$ cat config.mk
export PLATFORM = ihp-sg13g2
export DESIGN_NAME = nibble_serial_addsub
export DESIGN_NICKNAME = d
export VERILOG_FILES = /design/src/rtl/nibble_serial_addsub.sv
export SDC_FILE = /design/constraint.sdc
export NUM_CORES = 1
export LEC_CHECK = 0
export BUFFER_PORTS_ARGS = -buffer_cell sg13g2_buf_2
export CAP_MARGIN = 20
export CORE_MARGIN = 30
export CORE_UTILIZATION = 28
export DETAILED_ROUTE_END_ITERATION = 10
export SLEW_MARGIN = 5
export SYNTH_ARGS = -nofsm -noshare
export SYNTH_HDL_FRONTEND = slang
export SYNTH_SLANG_ARGS = --single-unit
export TNS_END_PERCENT = 10
$ cat constraint.sdc
create_clock -name clk -period 1.5 [get_ports clk]
set_clock_uncertainty 0.05 [all_clocks]
set_input_delay 0.45 -clock clk [delete_from_list [all_inputs] [get_ports clk]]
set_output_delay 0.45 -clock clk [all_outputs]
set_load 0.005 [all_outputs]
$ cat src/rtl/nibble_serial_addsub.sv
// Serial add/subtract unit: a wide operand pair is pushed through one 4-bit
// slice, least significant nibble first, with valid/ready handshakes on both sides.
module nibble_serial_addsub #(
    parameter int NIBBLES = 4
) (
    input  logic                   clk,
    input  logic                   rst_n,
    input  logic                   in_valid,
    output logic                   in_ready,
    input  logic [4*NIBBLES-1:0]   a,
    input  logic [4*NIBBLES-1:0]   b,
    input  logic                   sub,
    output logic                   out_valid,
    input  logic                   out_ready,
    output logic [4*NIBBLES-1:0]   result,
    output logic                   cout,
    output logic                   ovf,
    output logic                   zero
);

    localparam int W  = 4 * NIBBLES;
    localparam int IW = (NIBBLES > 1) ? $clog2(NIBBLES) : 1;
    localparam logic [IW-1:0] LAST_IDX = IW'(NIBBLES - 1);

    typedef enum logic [1:0] {
        IDLE,
        RUN,
        DONE
    } state_t;

    state_t state, state_next;

    logic [W-1:0]  a_q, b_q;
    logic          sub_q;
    logic          carry;
    logic [IW-1:0] idx;

    logic          accept, step, last;
    logic [IW+1:0] shamt;
    logic [3:0]    a_nib, b_nib;
    logic [4:0]    sum5;
    logic [W-1:0]  result_next;

    always_ff @(posedge clk or negedge rst_n) begin
        if (!rst_n) begin
            state <= IDLE;
        end else begin
            state <= state_next;
        end
    end

    always_comb begin
        state_next = state;
        in_ready   = 1'b0;
        out_valid  = 1'b0;
        accept     = 1'b0;
        step       = 1'b0;
        last       = 1'b0;
        case (state)
            IDLE: begin
                in_ready = 1'b1;
                if (in_valid) begin
                    accept     = 1'b1;
                    state_next = RUN;
                end
            end
            RUN: begin
                step = 1'b1;
                if (idx == LAST_IDX) begin
                    last       = 1'b1;
                    state_next = DONE;
                end
            end
            DONE: begin
                out_valid = 1'b1;
                if (out_ready) begin
                    state_next = IDLE;
                end
            end
            default: state_next = IDLE;
        endcase
    end

    // The active slice: B is inverted on subtract, the seeded carry supplies the +1.
    always_comb begin
        shamt       = {idx, 2'b00};
        a_nib       = 4'(a_q >> shamt);
        b_nib       = 4'(b_q >> shamt) ^ {4{sub_q}};
        sum5        = {1'b0, a_nib} + {1'b0, b_nib} + {4'b0000, carry};
        result_next = (result & ~(W'(4'hF) << shamt)) | (W'(sum5[3:0]) << shamt);
    end

    always_ff @(posedge clk or negedge rst_n) begin
        if (!rst_n) begin
            a_q    <= '0;
            b_q    <= '0;
            sub_q  <= 1'b0;
            carry  <= 1'b0;
            idx    <= '0;
            result <= '0;
            cout   <= 1'b0;
            ovf    <= 1'b0;
            zero   <= 1'b0;
        end else begin
            if (accept) begin
                a_q   <= a;
                b_q   <= b;
                sub_q <= sub;
                carry <= sub;
                idx   <= '0;
            end
            if (step) begin
                result <= result_next;
                carry  <= sum5[4];
                idx    <= idx + IW'(1);
            end
            // Flags see the complete result, including the nibble written this cycle.
            if (last) begin
                cout <= sub_q ^ sum5[4];
                ovf  <= (a_q[W-1] == (b_q[W-1] ^ sub_q)) & (result_next[W-1] != a_q[W-1]);
                zero <= (result_next == '0);
            end
        end
    end

endmodule

==> key figures <==
Floorplan
  • Initial Util: 28.6%
  • Die boundary width: slightly below 200 um
  • CORE AREA: approximately 19000 um^2
  • Number of rows in the core area: 36
  • Number of primary I/O pins: slightly below 60
  • Vertical extent of the die: 199 um
  • Number of tap instances: 0
  • Die area: just under 40000 um^2

STA
  • Setup ws final: -0.211 ns
  • Max-fanout violation count: 1
  • Ratio of final minimum period to clock period: 114%
  • Transition time at the pin with the least slew margin: about 0.23 ns
  • Timing-limited maximum frequency: 584 MHz
  • Rel. slew slack: 90.9%
  • Minimum period implied by the final worst setup slack: 1.71 ns
  • Slew Limit Fails: 0
  • # setup viols final: 13
  • Unrepaired setup endpoints after global routing: yes
  • Hold Vio Cnt, Final: 0

Final layout
  • Ant. Diodes: 0
  • Layout overhead on the synthesized area: 26.9%
  • Number of fill cells in the layout: around 1200
  • Post-route standard cell area excluding fillers: 6830 um^2
  • Fraction of final layout cells sized beyond drive strength 1: 23.8%
  • Number of nets in the layout: 440

Worst setup path
  • Start-to-end type of the worst setup path: flop to flop
  • Worst endpoint required time: 1.66 ns
  • Endpoint type of the worst setup path: flop
  • Cell breakdown of the critical path: mux4_1, buf_1, o21ai_1, a21oi_2, a221oi_1, o21ai_1, and3_1, or2_2, mux2_1
  • Slowest cell on the critical path: mux4_1
  • Worst-path maximum fanout: 6
  • Element type at the critical path start: flop
  • Most frequent cell on the critical path: o21ai_1
  • WP data arrival: ~1.9 ns
  • Maximum single-stage delay on the critical path: just under 0.3 ns
  • Reg-to-reg slack, setup: -0.21 ns

GRT
  • Pin count of the biggest net entering global routing: 17
  • Grt peak-use layer: Metal2
  • Number of global-route vias before repair: between 2000 and 3000
  • Antenna violations before repair: 0
  • Total track usage: approximately 4.0%
  • Global-route congestion overflow total: 0
  • Wire length of the first global-routing pass: 17500 um
  • GR Layer Usage Metal2: 9.12%
  • Global-route Metal4 utilization: 0.112%
  • Global-route track usage on Metal3: 7.15%

Drt
  • Number of DRC markers after the initial detailed-route iteration: 79
  • Final routed DRC violation total: 0
  • Wire length on Metal3: 5750 um
  • Detailed-route vias per instance: about 5.8
  • Routed wire length per instance: roughly 28 um
  • Number of nets with antenna violations after routing: 0
  • First-pass iteration count of the detailed router: 4
  • DR WL Metal4: 248 um
  • Final wirelength: between 10000 and 15000 um
  • Via count of the routed design: 2400
  • Sum of routed wire segments on Metal2: 5500 um

Logic synthesis
  • Distinct cells, synth: 33
  • Dominant cell type by area after synthesis: dfrbpq_1
  • Number of cells produced by synthesis: 266
  • Post-synthesis average cell area: ~20 um^2
  • Post-synthesis instance area: 5380 um^2
  • Post-synth net total: a little over 300
  • Number of storage elements in the synthesis netlist: 57
  • Area fraction of the dominant cell type after synthesis: ~52%
  • Sequential element share of the synthesized area: ~52%
  • Top post-synthesis cells by area: dfrbpq_1 52%, mux2_1 14%, mux4_1 5.7%
  • Number of warnings printed during yosys synthesis: 1

Run
  • Max capacitance violation total: 0

Placement
  • Worst Setup Slack post-DPL: -0.225 ns
  • Final RePlAce weighted congestion: 0.510
  • Placed instance area: ~6300 um^2
  • PortBufs: 57
  • Hpwl dp: 9120 um

Clock network
  • Root buf cell: buf_4
  • Number of buffers between clock root and the deepest sink: 2
  • Post-cts hold buffer count: 0
  • CTS tree: built
  • Number of buffers created by CTS: 17
  • H-tree depth: 4
  • Clk sink count: 57
  • Reg clk slew, reported paths: 0.03 ns
  • Clock latency of the later-clocked register in the worst-skew pair: 0.34 ns

Run status
  • Status: finished with violations
  • Failing checks: fanout limit, setup timing

Worst hold path
  • Worst Hold Class: flop to flop
[placed cells by master, fill, tap and decap left out, types with 2 or more instances in the layout]
cell,netlist,routed
a21o_1,4,4
a21oi_1,10,8
a21oi_2,2,4
a221oi_1,4,4
a22oi_1,7,7
and2_1,3,3
buf_1,9,64
buf_2,1,72
buf_4,0,3
buf_8,1,16
dfrbpq_1,57,55
dfrbpq_2,0,2
inv_1,10,17
mux2_1,41,41
mux4_1,8,8
nand2_1,15,15
nand2b_1,5,5
nand3_1,4,4
nand3b_1,2,2
nand4_1,2,2
nor2_1,16,16
nor2b_1,11,11
nor3_1,5,5
nor4_1,3,3
o21ai_1,23,23
or2_1,7,7
xnor2_1,7,7
xor2_1,2,2
[routing by layer]
layer,vias to the layer above,share of wire (%)
Metal4,0,2.2
Metal2,1064,48
Metal5,-,0
Metal3,41,50
Metal1,1295,-
[registers in the layout, summed over array words and instances (netlist names), 2 cells and up]
name	count
a_q	16
idx	2
result	16
state	2
b_q	16
[critical path: cells and delay by family, from the launching register on]
family	cells	cell delay [ns]
mux	2	0.41
flops	1	0.23
simple gates	2	0.28
buf+inv	1	0.09
compound gates	4	0.54
[path summary, 6_finish.rpt]
kind | startpoint | to | depth (start not counted)
worst max-delay path | idx[0]$_DFFE_PN0P_ | result[7]$_DFFE_PN0P_ | 9
worst min-delay path | result[14]$_DFFE_PN0P_ | result[14]$_DFFE_PN0P_ | 2
worst max register to register | idx[0]$_DFFE_PN0P_ | result[7]$_DFFE_PN0P_ | 9
worst min register to register | result[14]$_DFFE_PN0P_ | result[14]$_DFFE_PN0P_ | 2
max in group asynchronous | rst_n | result[4]$_DFFE_PN0P_ | 3
min in group asynchronous | rst_n | a_q[0]$_DFFE_PN0P_ | 2
[what timing repair did]
| action | in CTS | in global routing |
|---|---|---|
| pin swaps | 14 | 4 |
| gates resized for setup | 5 | 3 |
| endpoints found under the setup margin | 16 | 19 |
| setup buffers | 3 | 0 |
[cell type report]
class	count	area [um^2]	share of cell area [%]
multi-input combinational	187	2400	35.2
clock buffer	25	450	6.59
clock inverter	7	38.1	0.558
sequential	57	2800	40.9
timing repair buffer	130	1090	15.9
inverter	10	54.4	0.797
[cell families (layout without fill, tap and decap cells)]
| logic type | Yosys count | count (layout) | synth area share [%] |
|---|---|---|---|
| buf+inv | 22 | 172 | 3.67 |
| simple gates | 79 | 79 | 13.0 |
| compound gates | 50 | 50 | 9.53 |
| mux | 49 | 49 | 19.5 |
| xor+xnor | 9 | 9 | 2.43 |
| flops | 57 | 57 | 51.9 |
[cells in the mapped netlist]
cell      number
nand2_1       15
and4_1         1
a221oi_1       4
and3_1         1
nand2b_1       5
or2_2          1
xnor2_1        7
buf_1          9
a22oi_1        7
nor4_1         3
buf_2          1
nand3_1        4
and2_1         3
a21o_1         4
mux2_1        41
nor2b_1       11
or3_1          1
buf_8          1
mux4_1         8
o21ai_1       23
nor2_1        16
nor3_1         5
nand4_1        2
nor2b_2        1
dfrbpq_1      57
nand3b_1       2
a21oi_1       10
inv_1         10
buf_16         1
or2_1          7
xor2_1         2
a21oi_2        2
or4_1          1
[through the flow]
step,TNS [ns],instances,utilization [%],hold slack [ns]
6_report,-1.67,416,36.3,0.234
5_1_grt,-3.56,416,36.3,0.225
4_1_cts,-1.57,416,36.3,0.235
3_5_place_dp,-2.76,381,33.4,0.225
3_3_place_gp,-1.53,381,33.4,0.225
2_1_floorplan,-0.592,266,-,0.220
Power is not shown: default switching activity piles up to over one toggle a cycle in this logic, so the estimate is an artifact.
